**config.mk**
```make
export PLATFORM = ihp-sg13g2
export DESIGN_NAME = mem_access_unit
export DESIGN_NICKNAME = d
export VERILOG_FILES = /design/src/rtl/mem_pkg.sv /design/src/rtl/byte_lane_unit.sv /design/src/rtl/mem_access_unit.sv
export SDC_FILE = /design/constraint.sdc
export NUM_CORES = 1
export LEC_CHECK = 0
export BUFFER_PORTS_ARGS = -buffer_cell sg13g2_buf_1
export CELL_PAD_IN_SITES_DETAIL_PLACEMENT = 1
export CELL_PAD_IN_SITES_GLOBAL_PLACEMENT = 1
export CORE_ASPECT_RATIO = 0.8
export CORE_MARGIN = 20
export CORE_UTILIZATION = 39
export DETAILED_ROUTE_END_ITERATION = 8
export PLACE_DENSITY = 0.82
export RECOVER_POWER = 100
export SKIP_CTS_REPAIR_TIMING = 1
export SLEW_MARGIN = 10
export SYNTH_ARGS = -nofsm -noshare
export SYNTH_HDL_FRONTEND = slang
export SYNTH_HIERARCHICAL = 1
export SYNTH_SLANG_ARGS = --single-unit
```
**constraint.sdc**
```tcl
create_clock -name clk -period 2.1 [get_ports clk]
set_input_delay 0.105 -clock clk [delete_from_list [all_inputs] [get_ports clk]]
set_output_delay 0.105 -clock clk [all_outputs]
set_load 0.005 [all_outputs]
```
**src/rtl/mem_pkg.sv**
```systemverilog
// Shared types and constants for the data-memory requester and its byte-lane helper.
package mem_pkg;

  typedef enum logic [1:0] {
    ST_IDLE = 2'd0,
    ST_RD   = 2'd1,
    ST_WR   = 2'd2,
    ST_RESP = 2'd3
  } state_e;

  localparam logic [1:0] LANE_B0 = 2'd0;
  localparam logic [1:0] LANE_B1 = 2'd1;
  localparam logic [1:0] LANE_B2 = 2'd2;
  localparam logic [1:0] LANE_B3 = 2'd3;

  localparam logic [1:0] WORD_ALIGN_MASK = 2'b11;

  function automatic logic is_misaligned(input logic byte_acc, input logic [1:0] offset);
    return !byte_acc && ((offset & WORD_ALIGN_MASK) != 2'b00);
  endfunction

endpackage

```
**src/rtl/byte_lane_unit.sv**
```systemverilog
// Little-endian byte lane helper: extracts one lane with sign/zero extension and
// merges a new byte into a word at the same lane.
module byte_lane_unit
  import mem_pkg::*;
(
  input  logic [31:0] word_i,
  input  logic [1:0]  offset_i,
  input  logic        sign_i,
  input  logic [7:0]  byte_i,
  output logic [31:0] ext_o,
  output logic [31:0] merged_o
);

  logic [7:0] lane;

  always_comb begin
    lane     = 8'h00;
    merged_o = word_i;
    case (offset_i)
      LANE_B0: begin lane = word_i[7:0];   merged_o[7:0]   = byte_i; end
      LANE_B1: begin lane = word_i[15:8];  merged_o[15:8]  = byte_i; end
      LANE_B2: begin lane = word_i[23:16]; merged_o[23:16] = byte_i; end
      LANE_B3: begin lane = word_i[31:24]; merged_o[31:24] = byte_i; end
      default: begin lane = 8'h00; end
    endcase
    ext_o = {{24{sign_i & lane[7]}}, lane};
  end

endmodule

```
**src/rtl/mem_access_unit.sv**
```systemverilog
// Requester side of the data-memory port: word-only memory traffic, byte loads by
// lane extraction, byte stores by read-modify-write, misaligned words rejected.
module mem_access_unit
  import mem_pkg::*;
#(
  parameter int unsigned READ_WAIT = 1,
  parameter int unsigned ADDR_W    = 18
) (
  input  logic              clk,
  input  logic              reset,
  input  logic              req_valid,
  output logic              req_ready,
  input  logic              req_write,
  input  logic              req_byte,
  input  logic              req_signed,
  input  logic [ADDR_W-1:0] req_addr,
  input  logic [31:0]       req_wdata,
  output logic              resp_valid,
  output logic [31:0]       resp_rdata,
  output logic              resp_error,
  output logic [ADDR_W-1:0] mem_address,
  output logic [31:0]       mem_write_data,
  output logic              mem_read,
  output logic              mem_write,
  output logic              mem_byte_ops,
  input  logic [31:0]       mem_read_data
);

  localparam logic [3:0] RD_CNT = 4'(READ_WAIT);

  state_e            state_q;
  logic [3:0]        cnt_q;
  logic              write_q;
  logic              byte_q;
  logic              signed_q;
  logic [1:0]        off_q;
  logic [7:0]        wbyte_q;
  logic              resp_valid_q;
  logic [31:0]       resp_rdata_q;
  logic              resp_error_q;
  logic [ADDR_W-1:0] mem_addr_q;
  logic [31:0]       mem_wdata_q;
  logic              mem_read_q;
  logic              mem_write_q;

  logic [31:0]       ext_d;
  logic [31:0]       merged_d;
  logic              misaligned_d;

  // Lane logic works on the live read data so the last RD edge can capture the result.
  byte_lane_unit u_lane (
    .word_i   (mem_read_data),
    .offset_i (off_q),
    .sign_i   (signed_q),
    .byte_i   (wbyte_q),
    .ext_o    (ext_d),
    .merged_o (merged_d)
  );

  assign misaligned_d = is_misaligned(req_byte, req_addr[1:0]);

  always_ff @(posedge clk or posedge reset) begin
    if (reset) begin
      state_q      <= ST_IDLE;
      cnt_q        <= '0;
      write_q      <= 1'b0;
      byte_q       <= 1'b0;
      signed_q     <= 1'b0;
      off_q        <= '0;
      wbyte_q      <= '0;
      resp_valid_q <= 1'b0;
      resp_rdata_q <= '0;
      resp_error_q <= 1'b0;
      mem_addr_q   <= '0;
      mem_wdata_q  <= '0;
      mem_read_q   <= 1'b0;
      mem_write_q  <= 1'b0;
    end else begin
      case (state_q)
        ST_IDLE: begin
          if (req_valid) begin
            write_q    <= req_write;
            byte_q     <= req_byte;
            signed_q   <= req_signed;
            off_q      <= req_addr[1:0];
            wbyte_q    <= req_wdata[7:0];
            mem_addr_q <= {req_addr[ADDR_W-1:2], 2'b00};
            if (misaligned_d) begin
              resp_valid_q <= 1'b1;
              resp_error_q <= 1'b1;
              resp_rdata_q <= '0;
              state_q      <= ST_RESP;
            end else if (req_write && !req_byte) begin
              mem_wdata_q <= req_wdata;
              mem_write_q <= 1'b1;
              state_q     <= ST_WR;
            end else begin
              cnt_q      <= RD_CNT;
              mem_read_q <= 1'b1;
              state_q    <= ST_RD;
            end
          end
        end
        ST_RD: begin
          if (cnt_q == 4'd1) begin
            mem_read_q <= 1'b0;
            if (write_q) begin
              mem_wdata_q <= merged_d;
              mem_write_q <= 1'b1;
              state_q     <= ST_WR;
            end else begin
              resp_rdata_q <= byte_q ? ext_d : mem_read_data;
              resp_error_q <= 1'b0;
              resp_valid_q <= 1'b1;
              state_q      <= ST_RESP;
            end
          end else begin
            cnt_q <= cnt_q - 4'd1;
          end
        end
        ST_WR: begin
          mem_write_q  <= 1'b0;
          resp_error_q <= 1'b0;
          resp_valid_q <= 1'b1;
          state_q      <= ST_RESP;
        end
        ST_RESP: begin
          resp_valid_q <= 1'b0;
          state_q      <= ST_IDLE;
        end
        default: state_q <= ST_IDLE;
      endcase
    end
  end

  assign req_ready      = (state_q == ST_IDLE);
  assign resp_valid     = resp_valid_q;
  assign resp_rdata     = resp_rdata_q;
  assign resp_error     = resp_error_q;
  assign mem_address    = mem_addr_q;
  assign mem_write_data = mem_wdata_q;
  assign mem_read       = mem_read_q;
  assign mem_write      = mem_write_q;
  assign mem_byte_ops   = 1'b0;

endmodule

```
==> results of run 1 <==
-- power by group through the flow --
stage / clock, µW / sequential, µW / combinational (µW)
2_1_floorplan: 0 / 4100 / 2500
3_3_place_gp: 0 / 4170 / 2950
3_5_place_dp: 0 / 4210 / 3060
4_1_cts: 1770 / 4190 / 3080
5_1_grt: 1850 / 4260 / 3340
6_report: 1750 / 4190 / 3090
-- layer usage --
metal | part of all wire [%] | global-route usage [%] | up-vias | wire length (µm)
Metal1 | - | - | 2239 | -
Metal2 | 54 | 22.0 | 2217 | 15000
Metal3 | 45 | 13.8 | 67 | 12400
Metal4 | 1.5 | 0 | 0 | 404
Metal5 | 0 | 0 | - | 0
-- final cells by class --
| cell class | count | area [µm²] | share of cell area (%) |
|---|---|---|---|
| repair buffers | 251 | 1960 | 15.7 |
| inverters | 7 | 38.1 | 0.306 |
| flip-flops and latches | 103 | 5050 | 40.5 |
| tie cells | 3 | 21.8 | 0.175 |
| clock buffers | 17 | 749 | 6.01 |
| multi-input cells | 327 | 4600 | 36.9 |
| clock inverters | 9 | 49.0 | 0.393 |
-- kinds of logic (layout without fill, tap and decap cells) --
kind of cell           count (synthesis)  in the layout  share of synthesized area, %
multiplexers                         164            164                          29.9
buffers and inverters                 70            284                          8.03
flip-flops                           103            103                          48.0
AO/OA/AOI/OAI                         53             53                          4.99
other                                  1              3                        0.0691
XOR/XNOR                               1              1                         0.138
AND/OR/NAND/NOR                      109            109                          8.89
-- how the worst min path moves through the flow --
| stage | cells past startpoint | start | endpoint | slack (ns) |
|---|---|---|---|---|
| 2_1_floorplan | 2 | req_byte | byte_q$_DFFE_PP0P_ | 0.23 |
| 3_3_place_gp | 2 | mem_read$_DFFE_PP0P_ | mem_read$_DFFE_PP0P_ | 0.29 |
| 3_5_place_dp | 2 | mem_read$_DFFE_PP0P_ | mem_read$_DFFE_PP0P_ | 0.30 |
| 4_1_cts | 2 | req_addr[12] | mem_address[12]$_DFFE_PP0P_ | -0.02 |
| 5_1_grt | 2 | req_wdata[2] | wbyte_q[2]$_DFFE_PP0P_ | 0.002 |
| 6_report | 2 | req_addr[11] | mem_address[11]$_DFFE_PP0P_ | 0.01 |
-- synth_stat cells (6+ instances only) --
| cell type | count |
|---|---|
| inv_1 | 7 |
| dfrbpq_1 | 103 |
| mux2_1 | 154 |
| a21oi_1 | 37 |
| nor3_1 | 6 |
| buf_4 | 9 |
| nor2b_1 | 6 |
| nand2b_1 | 35 |
| buf_2 | 6 |
| nand2_1 | 40 |
| mux4_1 | 8 |
| buf_1 | 38 |
-- registers in the layout (all words and copies together), names as in the netlist --
| signal | cells |
|---|---|
| off_q | 2 |
| cnt_q | 4 |
| write_q | 1 |
| signed_q | 1 |
| byte_q | 1 |
| mem_write_data | 32 |
| mem_write | 1 |
| mem_address | 16 |
| resp_rdata | 32 |
| resp_error | 1 |
| state_q | 2 |
| mem_read | 1 |
| wbyte_q | 8 |
| resp_valid | 1 |
-- metrics by stage --
| step | utilization [%] | power (µW) | worst slack, ns | cell area, µm² | cells |
|---|---|---|---|---|---|
| 2_1_floorplan | - | 6600 | 0.0154 | 10500 | 503 |
| 3_3_place_gp | 43.4 | 7120 | 0.613 | 11400 | 676 |
| 3_5_place_dp | 43.4 | 7270 | 0.533 | 11400 | 676 |
| 4_1_cts | 46.4 | 9050 | 0.515 | 12200 | 702 |
| 5_1_grt | 47.3 | 9440 | 0.320 | 12500 | 717 |
| 6_report | 47.3 | 9040 | 0.459 | 12500 | 717 |
==> summary.md, run 1 <==
| Metric | Value |
|---|---|
| TAP cells | 0 |
| Logic pwr share | 34.2% |
| Slowest CP cell | buf_1 |
| Vias per Instance | 6.31 |
| P_sw | 2350 µW |
| Fillers | 1731 |
| Setup repair after global routing missed its margin | no |
| Crit-path max FO | 8 |
| Critical path required time | 2.28 ns |
| Share of layout cells above drive strength 1 | 3.49% |
| Global Route Usage Sum | 8.69% |
| GR Overflow Total | 0 |
| Hold/Removal Path Class | in -> reg |
| Main flop type after synthesis | dfrbpq_1 |
| CP Class | reg -> reg |
| Area share of the largest cell type after synthesis | 48.0% |
| Final Hold Viols | 0 |
| Crit path from | state_q[0]$_DFFE_PP0P_ |
| Critical path, cell by cell | buf_1 > nor2_1 > nand2_1 > a221oi_1 > buf_1 > buf_1 > mux2_1 |
| Row count | 38 |
| Core area | 26300 µm² |
| Final setup vio count | 0 |
| Post-layout nets | 798 |
| Pwr Density | 725 nW/µm² |
| Final Slew Violations | 0 |
| Reg-to-reg endpoint | mem_write_data[27]$_DFFE_PP0P_ |
| Tcrit/Tclk final | 78.2% |
| Reg2Reg Depth | 7 |
| Worst reg-to-reg setup slack | 0.46 ns |
| Most frequent cells in the layout | buf_1, mux2_1, dfrbpq_1, nand2_1, a21oi_1 |
| Clk pwr share | 19.4% |
| Peak VDD IR | 8.37 mV |
| Hpwl dp | 22.5 mm |
| Most frequent CP cell | buf_1 |
| First-pass GRT wire length | 39.3 mm |
| Worst Skew | 0.00269 ns |
| Period minus WS final | 1.64 ns |
| Worst Setup EP | mem_write_data[27]$_DFFE_PP0P_ |
| Worst slew pin tran | 0.482 ns |
| Starting density of the core | 39.9% |
| Die area | 41800 µm² |
| Synth warn | 4 |
| Fmax | 609 MHz |
| Crit end category | register |
| Reg clk slew, reported paths | 0.03 ns |
| Top cells by area, synth | dfrbpq_1, mux2_1, a21oi_1 |
| Max-fanout violation count | 1 |
| Seq pwr share | 46.4% |
| Sequential area share after synthesis | 48.0% |
| Worst path bufs/invs | 3 |
| Die height | 187 µm |
| Leak | 0.884 µW |
| Internal | 6690 µW |
| Initial antenna violation count | 0 |
| Pin count of the biggest net entering global routing | 17 |
| Global placer's final weighted congestion | 0.574 |
| Vias in the first global route | 4824 |
| TNS Setup | 0 ns |
| #FFs+latches synth | 103 |
| Syn-to-layout area delta | 18.6% |
| Outcome | complete, but fails checks |
| Die width | 224 µm |
| Slowest stage delay, CP | 0.26 ns |
| Synth unique cells | 30 |
| Initial DRC count | 280 |
| Max-slew headroom | 80.8% |
| Remaining antenna violation count | 0 |
| Max_cap viols | 0 |
| Wire per inst | 38.8 µm |
| Most common library cell in the layout ignoring fill and taps | buf_1 |
| Drt first pass iters | 4 |
| IO Pins | 176 |
| H-tree depth | 4 |
| Post-Syn Instances | 501 |
| Syn Area/Cell | 21.0 µm² |
| CP Launch Type | register |
| Switching share of total power | 26.0% |
| TritonCTS Buffers | 17 |
| Clock root cell | buf_8 |
| WP depth | 7 |
| Leading area contributor after synthesis | dfrbpq_1 |
| Clock Sinks | 103 |
| Antenna cells | 0 |
| Worst EP arrival | 1.82 ns |
| DRC viols | 0 |
| Clk buf depth | 2 |
| # port buffers | 172 |
| Hold slack | 0.0118 ns |
| CTS tree | built |
| Worst-Skew Late Latency | 0.29 ns |
| DR vias | 4523 |
| Failing checks | max-fanout violations |
| DRT Wirelength | 27.8 mm |
| Mapped cell area | 10500 µm² |
| R2r startpoint | state_q[0]$_DFFE_PP0P_ |
| Top delay family on crit path | buffers and inverters |
Power figures use the tool's default switching activity.
==> run 2, diff against run 1 <==
--- a/config.mk
+++ b/config.mk
@@ -5,14 +5,15 @@
 export SDC_FILE = /design/constraint.sdc
 export NUM_CORES = 1
 export LEC_CHECK = 0
+export ABC_AREA = 1
 export BUFFER_PORTS_ARGS = -buffer_cell sg13g2_buf_1
 export CELL_PAD_IN_SITES_DETAIL_PLACEMENT = 1
 export CELL_PAD_IN_SITES_GLOBAL_PLACEMENT = 1
 export CORE_ASPECT_RATIO = 0.8
 export CORE_MARGIN = 20
-export CORE_UTILIZATION = 39
+export CORE_UTILIZATION = 38
 export DETAILED_ROUTE_END_ITERATION = 8
-export PLACE_DENSITY = 0.82
+export PLACE_DENSITY = 0.83
 export RECOVER_POWER = 100
 export SKIP_CTS_REPAIR_TIMING = 1
 export SLEW_MARGIN = 10
==> constraint.sdc (replaced) <==
create_clock -name clk -period 1.35 [get_ports clk]
set_input_delay 0.0675 -clock clk [delete_from_list [all_inputs] [get_ports clk]]
set_output_delay 0.0675 -clock clk [all_outputs]
set_load 0.005 [all_outputs]
==> summary.md, run 2 <==
| Metric | Value |
|---|---|
| Outcome | complete, but fails checks (unchanged) |
| Failing checks | max-fanout violations (unchanged) |
| Antenna cells | 0 (unchanged) |
| Die width | 234 µm (was 224 µm) |
| Leading area contributor after synthesis | dfrbpq_1 (unchanged) |
| Final Slew Violations | 0 (unchanged) |
| Vias per Instance | 5.96 (was 6.31) |
| Vias in the first global route | 6619 (was 4824) |
| Clk pwr share | 17.2% (was 19.4%) |
| Clock root cell | buf_8 (unchanged) |
| P_sw | 5570 µW (was 2350 µW) |
| Row count | 40 (was 38) |
| Max_cap viols | 0 (unchanged) |
| Pin count of the biggest net entering global routing | 17 (unchanged) |
| Hold slack | 0.00432 ns (was 0.0118 ns) |
| Leak | 0.919 µW (was 0.884 µW) |
| Die height | 195 µm (was 187 µm) |
| Crit end category | register (unchanged) |
| Global Route Usage Sum | 9.20% (was 8.69%) |
| Pwr Density | 1130 nW/µm² (was 725 nW/µm²) |
| Finished Core Util | 48.1% (was 47.3%) |
| Global placer's final weighted congestion | 0.567 (was 0.574) |
| Hold/Removal Path Class | in -> reg (unchanged) |
| DR vias | 6421 (was 4523) |
| Peak VDD IR | 21.8 mV (was 8.37 mV) |
| Slowest stage delay, CP | 0.37 ns (was 0.26 ns) |
| Crit-path max FO | 8 (unchanged) |
| Initial antenna violation count | 0 (unchanged) |
| Most frequent cells in the layout | buf_1, nand2_1, dfrbpq_1, nand4_1, a21oi_1 (was buf_1, mux2_1, dfrbpq_1, nand2_1, a21oi_1) |
| GR Overflow Total | 0 (unchanged) |
| CP Class | in -> reg (was reg -> reg) |
| Top delay family on crit path | buffers and inverters (unchanged) |
| Drt first pass iters | 5 (was 4) |
| Max-fanout violation count | 1 (unchanged) |
| Remaining antenna violation count | 0 (unchanged) |
| TritonCTS Buffers | 17 (unchanged) |
| Worst slew pin tran | 0.280 ns (was 0.482 ns) |
| Post-layout nets | 1159 (was 798) |
| Synth unique cells | 26 (was 30) |
| Mapped cell area | 11500 µm² (was 10500 µm²) |
| Post-Syn Instances | 803 (was 501) |
| Cell with the most instances after synthesis | nand2_1 (was mux2_1) |
| Reg clk slew, reported paths | 0.03 ns (about the same) |
| Initial DRC count | 391 (was 280) |
| #FFs+latches synth | 103 (unchanged) |
| Clock Sinks | 103 (unchanged) |
| Worst Skew | 0.00527 ns (was 0.00269 ns) |
| Share of layout cells above drive strength 1 | 11.9% (was 3.49%) |
| DRT Wirelength | 32.9 mm (was 27.8 mm) |
| Internal | 10400 µW (was 6690 µW) |
| First-pass GRT wire length | 47.9 mm (was 39.3 mm) |
| Synth warn | 4 (unchanged) |
| Tcrit/Tclk final | 96.7% |
| Top cells by area, synth | dfrbpq_1, nand2_1, nand4_1 (was dfrbpq_1, mux2_1, a21oi_1) |
| Hpwl dp | 26.3 mm (was 22.5 mm) |
| CTS tree | built (unchanged) |
| Core area | 29300 µm² (was 26300 µm²) |
| Die area | 45700 µm² (was 41800 µm²) |
| Critical path required time | 1.53 ns (was 2.28 ns) |
| CP Launch Type | input port (was register) |
| Slowest CP cell | dlygate4sd3_1 (was buf_1) |
| Area share of the largest cell type after synthesis | 44.1% (was 48.0%) |
| Wire per inst | 30.5 µm (was 38.8 µm) |
| DRC viols | 0 (unchanged) |
| Seq pwr share | 40.3% (was 46.4%) |
| Critical path, cell by cell | dlygate4sd3_1 > buf_1 > nor2_2 > nor2b_2 > a21oi_1 > buf_2 > buf_2 > buf_1 > nand4_1 > nand2_1 (was buf_1 > nor2_1 > nand2_1 > a221oi_1 > buf_1 > buf_1 > mux2_1) |
| Clk buf depth | 2 (unchanged) |
| Final Hold Viols | 0 (unchanged) |
| Most common library cell in the layout ignoring fill and taps | buf_1 (unchanged) |
| Logic pwr share | 42.5% (was 34.2%) |
| Worst EP arrival | 1.49 ns (was 1.82 ns) |
| Fillers | 2125 (was 1731) |
| H-tree depth | 4 (unchanged) |
| Worst-Skew Late Latency | 0.30 ns (was 0.29 ns) |
| # port buffers | 172 (unchanged) |
| Sequential area share after synthesis | 44.1% (was 48.0%) |
| Starting density of the core | 39.1% (was 39.9%) |
| TAP cells | 0 (unchanged) |
| Syn-to-layout area delta | 23.2% (was 18.6%) |
| Period minus WS final | 1.31 ns |
| Switching share of total power | 34.9% (was 26.0%) |
| Register area | 5050 µm² (about the same) |
| Syn Area/Cell | 14.3 µm² (was 21.0 µm²) |
| Max-slew headroom | 88.8% (was 80.8%) |
| Area occupied by multi-input gates | 5040 µm² (was 4600 µm²) |
| Worst path bufs/invs | 5 (was 3) |
| Final setup vio count | 0 (unchanged) |
| Main flop type after synthesis | dfrbpq_1 (unchanged) |
| Synth top cells by count | nand2_1, dfrbpq_1, nand4_1 (was mux2_1, dfrbpq_1, nand2_1) |
| Fmax | 766 MHz |
| IO Pins | 176 (unchanged) |
run 2: cell count changes after synthesis, moves of 13 or more:
| cell | change |
|---|---|
| nand2b_1 | -32 |
| a21oi_1 | +22 |
| a21oi_2 | +13 |
| nand2_2 | +29 |
| nand2_1 | +206 |
| o21ai_1 | +47 |
| nor2_1 | +20 |
| mux2_1 | -134 |
| nand4_1 | +66 |
| inv_1 | +41 |
| buf_1 | +14 |
run 2: final timing paths:
kind                            slack (ns)                  startpoint  depth (start not counted)                             end
worst min-delay path                 0.004                    req_byte                          3              byte_q$_DFFE_PP0P_
max in group asynchronous             0.58                       reset                          4   mem_write_data[6]$_DFFE_PP0P_
worst max-delay path                  0.04                 req_addr[1]                         10  mem_write_data[26]$_DFFE_PP0P_
worst min register to register        0.29  resp_rdata[17]$_DFFE_PP0P_                          2      resp_rdata[17]$_DFFE_PP0P_
min in group asynchronous             0.29                       reset                          3     mem_address[17]$_DFFE_PP0P_
worst max register to register        0.08      state_q[1]$_DFFE_PP0P_                          7      resp_rdata[28]$_DFFE_PP0P_
run 2: kinds of logic (layout without fill, tap and decap cells):
family,after synthesis,after routing,synth area share [%]
DFF,103,103,44.1
other,1,3,0.0634
buffers and inverters,142,415,11.8
xor gates and xnor gates,1,1,0.127
and+or+nand+nor,405,405,29.6
AOI/OAI and AO/OA,131,131,11.1
muxes,20,20,3.17
run 2: final cells by class:
type                    count  area share (%)
multi-input cells         557            35.7
repair buffers            336            20.5
tie cells                   3           0.154
clock inverters             9           0.347
clock buffers              17            5.31
flip-flops and latches    103            35.8
inverters                  53            2.19
run 2: metrics by stage:
step | cell area (µm²) | std cells | total power [µW] | worst slack, ns | TNS, ns
4_1_cts | 13600 | 1045 | 15800 | -0.0762 | -0.237
5_1_grt | 14100 | 1078 | 17000 | -0.0197 | -0.0446
3_5_place_dp | 12800 | 1019 | 13000 | -0.0788 | -0.236
6_report | 14100 | 1078 | 16000 | 0.0443 | 0
2_1_floorplan | 11500 | 805 | 11100 | 0.0753 | 0
3_3_place_gp | 12800 | 1015 | 12700 | 0.0913 | 0
run 2: worst min-delay path: cells and delay by family:
family | cells | cell delay (ns)
buffers and inverters | 2 | 0.12
AOI/OAI and AO/OA | 1 | 0.07
run 2: power by group through the flow:
| stage | clock network [µW] | logic, µW | registers, µW |
|---|---|---|---|
| after floorplan | 0 | 4760 | 6380 |
| after global placement | 0 | 6280 | 6420 |
| after global routing | 2900 | 7570 | 6540 |
| final | 2740 | 6780 | 6430 |
| after detailed placement | 0 | 6540 | 6450 |
| after CTS | 2790 | 6590 | 6430 |
run 2: metal layers:
metal   global-route usage, %  routed length [µm]  vias to the layer above
Metal1                      -                   -                     3242
Metal2                   21.5               16800                     3018
Metal3                   15.7               15200                      161
Metal4                  0.133                 873                        0
Metal5                      0                   0                        -
==> run 3, diff against run 2 <==
--- a/config.mk
+++ b/config.mk
@@ -12,6 +12,7 @@
 export CORE_ASPECT_RATIO = 0.8
 export CORE_MARGIN = 20
 export CORE_UTILIZATION = 38
+export CTS_BUF_LIST = sg13g2_buf_8
 export DETAILED_ROUTE_END_ITERATION = 8
 export PLACE_DENSITY = 0.83
 export RECOVER_POWER = 100
==> summary.md, run 3 (synthesized netlist as in run 2, its figures left out) <==
| Metric | Value |
|---|---|
| Final Slew Violations | 0 (unchanged) |
| Worst slew pin tran | 0.276 ns (was 0.280 ns) |
| Global Route Usage Sum | 9.17% (was 9.20%) |
| DR vias | 6345 (was 6421) |
| Clock Sinks | 103 (unchanged) |
| Top layer in use | Metal5 (was Metal4) |
| Most common library cell in the layout ignoring fill and taps | buf_1 (unchanged) |
| Slowest CP cell | dfrbpq_2 (was dlygate4sd3_1) |
| Initial DRC count | 377 (was 391) |
| Hold/Removal Path Class | in -> reg (unchanged) |
| GR Overflow Total | 0 (unchanged) |
| Vias per Instance | 5.93 (was 5.96) |
| Drt first pass iters | 5 (unchanged) |
| Max-slew headroom | 89.0% (was 88.8%) |
| CP Launch Type | register (was input port) |
| Share of layout cells above drive strength 1 | 12.5% (was 11.9%) |
| Worst Skew | 0.0180 ns (was 0.00527 ns) |
| Clock root cell | buf_8 (unchanged) |
| TNS Setup | 0 ns (unchanged) |
| Fmax | 781 MHz (was 766 MHz) |
| First-pass GRT wire length | 47.7 mm (was 47.9 mm) |
| Failing checks | max-fanout violations (unchanged) |
| CTS tree | built (unchanged) |
| Logic pwr share | 45.2% (was 42.5%) |
| Crit end category | register (unchanged) |
| Area occupied by multi-input gates | 5050 µm² (was 5040 µm²) |
| Area post-placement | 12800 µm² (unchanged) |
| Die height | 195 µm (unchanged) |
| Row count | 40 (unchanged) |
| Fillers | 2168 (was 2125) |
| H-tree depth | 4 (unchanged) |
| Final setup vio count | 0 (unchanged) |
| Worst-Skew Late Latency | 0.25 ns (was 0.30 ns) |
| Reg clk slew, reported paths | 0.04 ns (was 0.03 ns) |
| Final Instance Area | 13600 µm² (was 14100 µm²) |
| Most frequent cells in the layout | buf_1, nand2_1, dfrbpq_1, nand4_1, a21oi_1 (unchanged) |
| Crit-path max FO | 8 (unchanged) |
| Critical path required time | 1.48 ns (was 1.53 ns) |
| # port buffers | 172 (unchanged) |
| Pwr Density | 1100 nW/µm² (was 1130 nW/µm²) |
| Tcrit/Tclk final | 94.8% (was 96.7%) |
| TAP cells | 0 (unchanged) |
| Metal3 Routed Length | 15.2 mm (about the same) |
| Metal4 wire len | 1.05 mm (was 873 µm) |
| Peak VDD IR | 29.0 mV (was 21.8 mV) |
| IO Pins | 176 (unchanged) |
| Initial antenna violation count | 0 (unchanged) |
| Vias in the first global route | 6643 (was 6619) |
| Slowest stage delay, CP | 0.24 ns (was 0.37 ns) |
| Register area | 5050 µm² (unchanged) |
| DRC viols | 0 (unchanged) |
| Global placer's final weighted congestion | 0.567 (unchanged) |
| Starting density of the core | 39.1% (unchanged) |
| Final Hold Viols | 0 (unchanged) |
| Seq pwr share | 43.1% (was 40.3%) |
| Remaining antenna violation count | 0 (unchanged) |
| Post-layout nets | 1151 (was 1159) |
| Outcome | complete, but fails checks (unchanged) |
| Core area | 29300 µm² (unchanged) |
| Antenna cells | 0 (unchanged) |
| Pin count of the biggest net entering global routing | 17 (unchanged) |
| Internal | 9510 µW (was 10400 µW) |
| Die width | 234 µm (unchanged) |
| Max_cap viols | 0 (unchanged) |
| Clk pwr share | 11.8% (was 17.2%) |
| TritonCTS Buffers | 17 (unchanged) |
| Wire per inst | 30.4 µm (was 30.5 µm) |
| Switching share of total power | 36.2% (was 34.9%) |
| Clk buf depth | 2 (unchanged) |
| Leak | 0.937 µW (was 0.919 µW) |
| Most frequent CP cell | nand2_1 |
| Metal2 WL | 16.3 mm (was 16.8 mm) |
| Syn-to-layout area delta | 18.9% (was 23.2%) |
| Hpwl dp | 26.3 mm (unchanged) |
| Die area | 45700 µm² (unchanged) |
| Critical path, cell by cell | nor2_2 > buf_2 > buf_2 > a22oi_1 > nand2_1 > nand2_1 > a21oi_1 > nand4_1 > nand2_1 (was dlygate4sd3_1 > buf_1 > nor2_2 > nor2b_2 > a21oi_1 > buf_2 > buf_2 > buf_1 > nand4_1 > nand2_1) |
| Worst EP arrival | 1.41 ns (was 1.49 ns) |
| Period minus WS final | 1.28 ns (was 1.31 ns) |
| CP Class | reg -> reg (was in -> reg) |
| DRT Wirelength | 32.5 mm (was 32.9 mm) |
| Max-fanout violation count | 1 (unchanged) |
| P_sw | 5410 µW (was 5570 µW) |
==> run 3: path summary, 6_finish.rpt <==
check                                       start                              to  slack [ns]  depth (start not counted)
min                                  req_wdata[5]          wbyte_q[5]$_DFFE_PP0P_        0.03                          3
max in group asynchronous                   reset  mem_write_data[15]$_DFFE_PP0P_        0.53                          4
max reg2reg                  off_q[0]$_DFFE_PP0P_       resp_rdata[3]$_DFFE_PP0P_        0.07                          9
min in group asynchronous                   reset     mem_address[17]$_DFFE_PP0P_        0.34                          3
min reg2reg                wbyte_q[4]$_DFFE_PP0P_          wbyte_q[4]$_DFFE_PP0P_        0.29                          2
max                          off_q[0]$_DFFE_PP0P_       resp_rdata[3]$_DFFE_PP0P_        0.07                          9
==> run 3: critical path: cells and delay by family (launching register included) <==
family | cells | cell delay [ns]
compound gates | 2 | 0.19
simple gates | 5 | 0.47
buf+inv | 2 | 0.27
flops | 1 | 0.24
==> run 3: per-layer routing <==
layer   up-vias  global-route usage, %
Metal2     2975                   21.6
Metal1     3221                      -
Metal4        2                  0.190
Metal5        -                      0
Metal3      147                   15.5
==> run 3: area by class of cell <==
class                           instances  share of cell area (%)
Multi-Input combinational cell        557                    37.1
Clock buffer                           17                    2.94
Timing Repair Buffer                  328                    20.1
Inverter                               53                    2.26
Tie cell                                3                   0.160
Sequential cell                       103                    37.1
Clock inverter                          9                   0.360
==> run 3: through the flow <==
stage / utilization (%) / worst slack, ns / hold slack, ns / cells / power, µW
final: 46.5 / 0.0698 / 0.0287 / 1070 / 14900
after CTS: 45.2 / -0.0814 / -0.0148 / 1045 / 14800
after global placement: 43.6 / 0.0913 / 0.257 / 1015 / 12700
after global routing: 46.5 / -0.00461 / 0.0000396 / 1070 / 16000
after floorplan: - / 0.0753 / 0.188 / 805 / 11100
after detailed placement: 43.7 / -0.0788 / 0.265 / 1019 / 13000
==> run 3: power by group through the flow <==
stage	Clock, µW	Combinational (µW)	Sequential [µW]
2_1_floorplan	0	4760	6380
3_3_place_gp	0	6280	6420
3_5_place_dp	0	6540	6450
4_1_cts	1790	6590	6430
5_1_grt	1890	7540	6530
6_report	1750	6740	6430
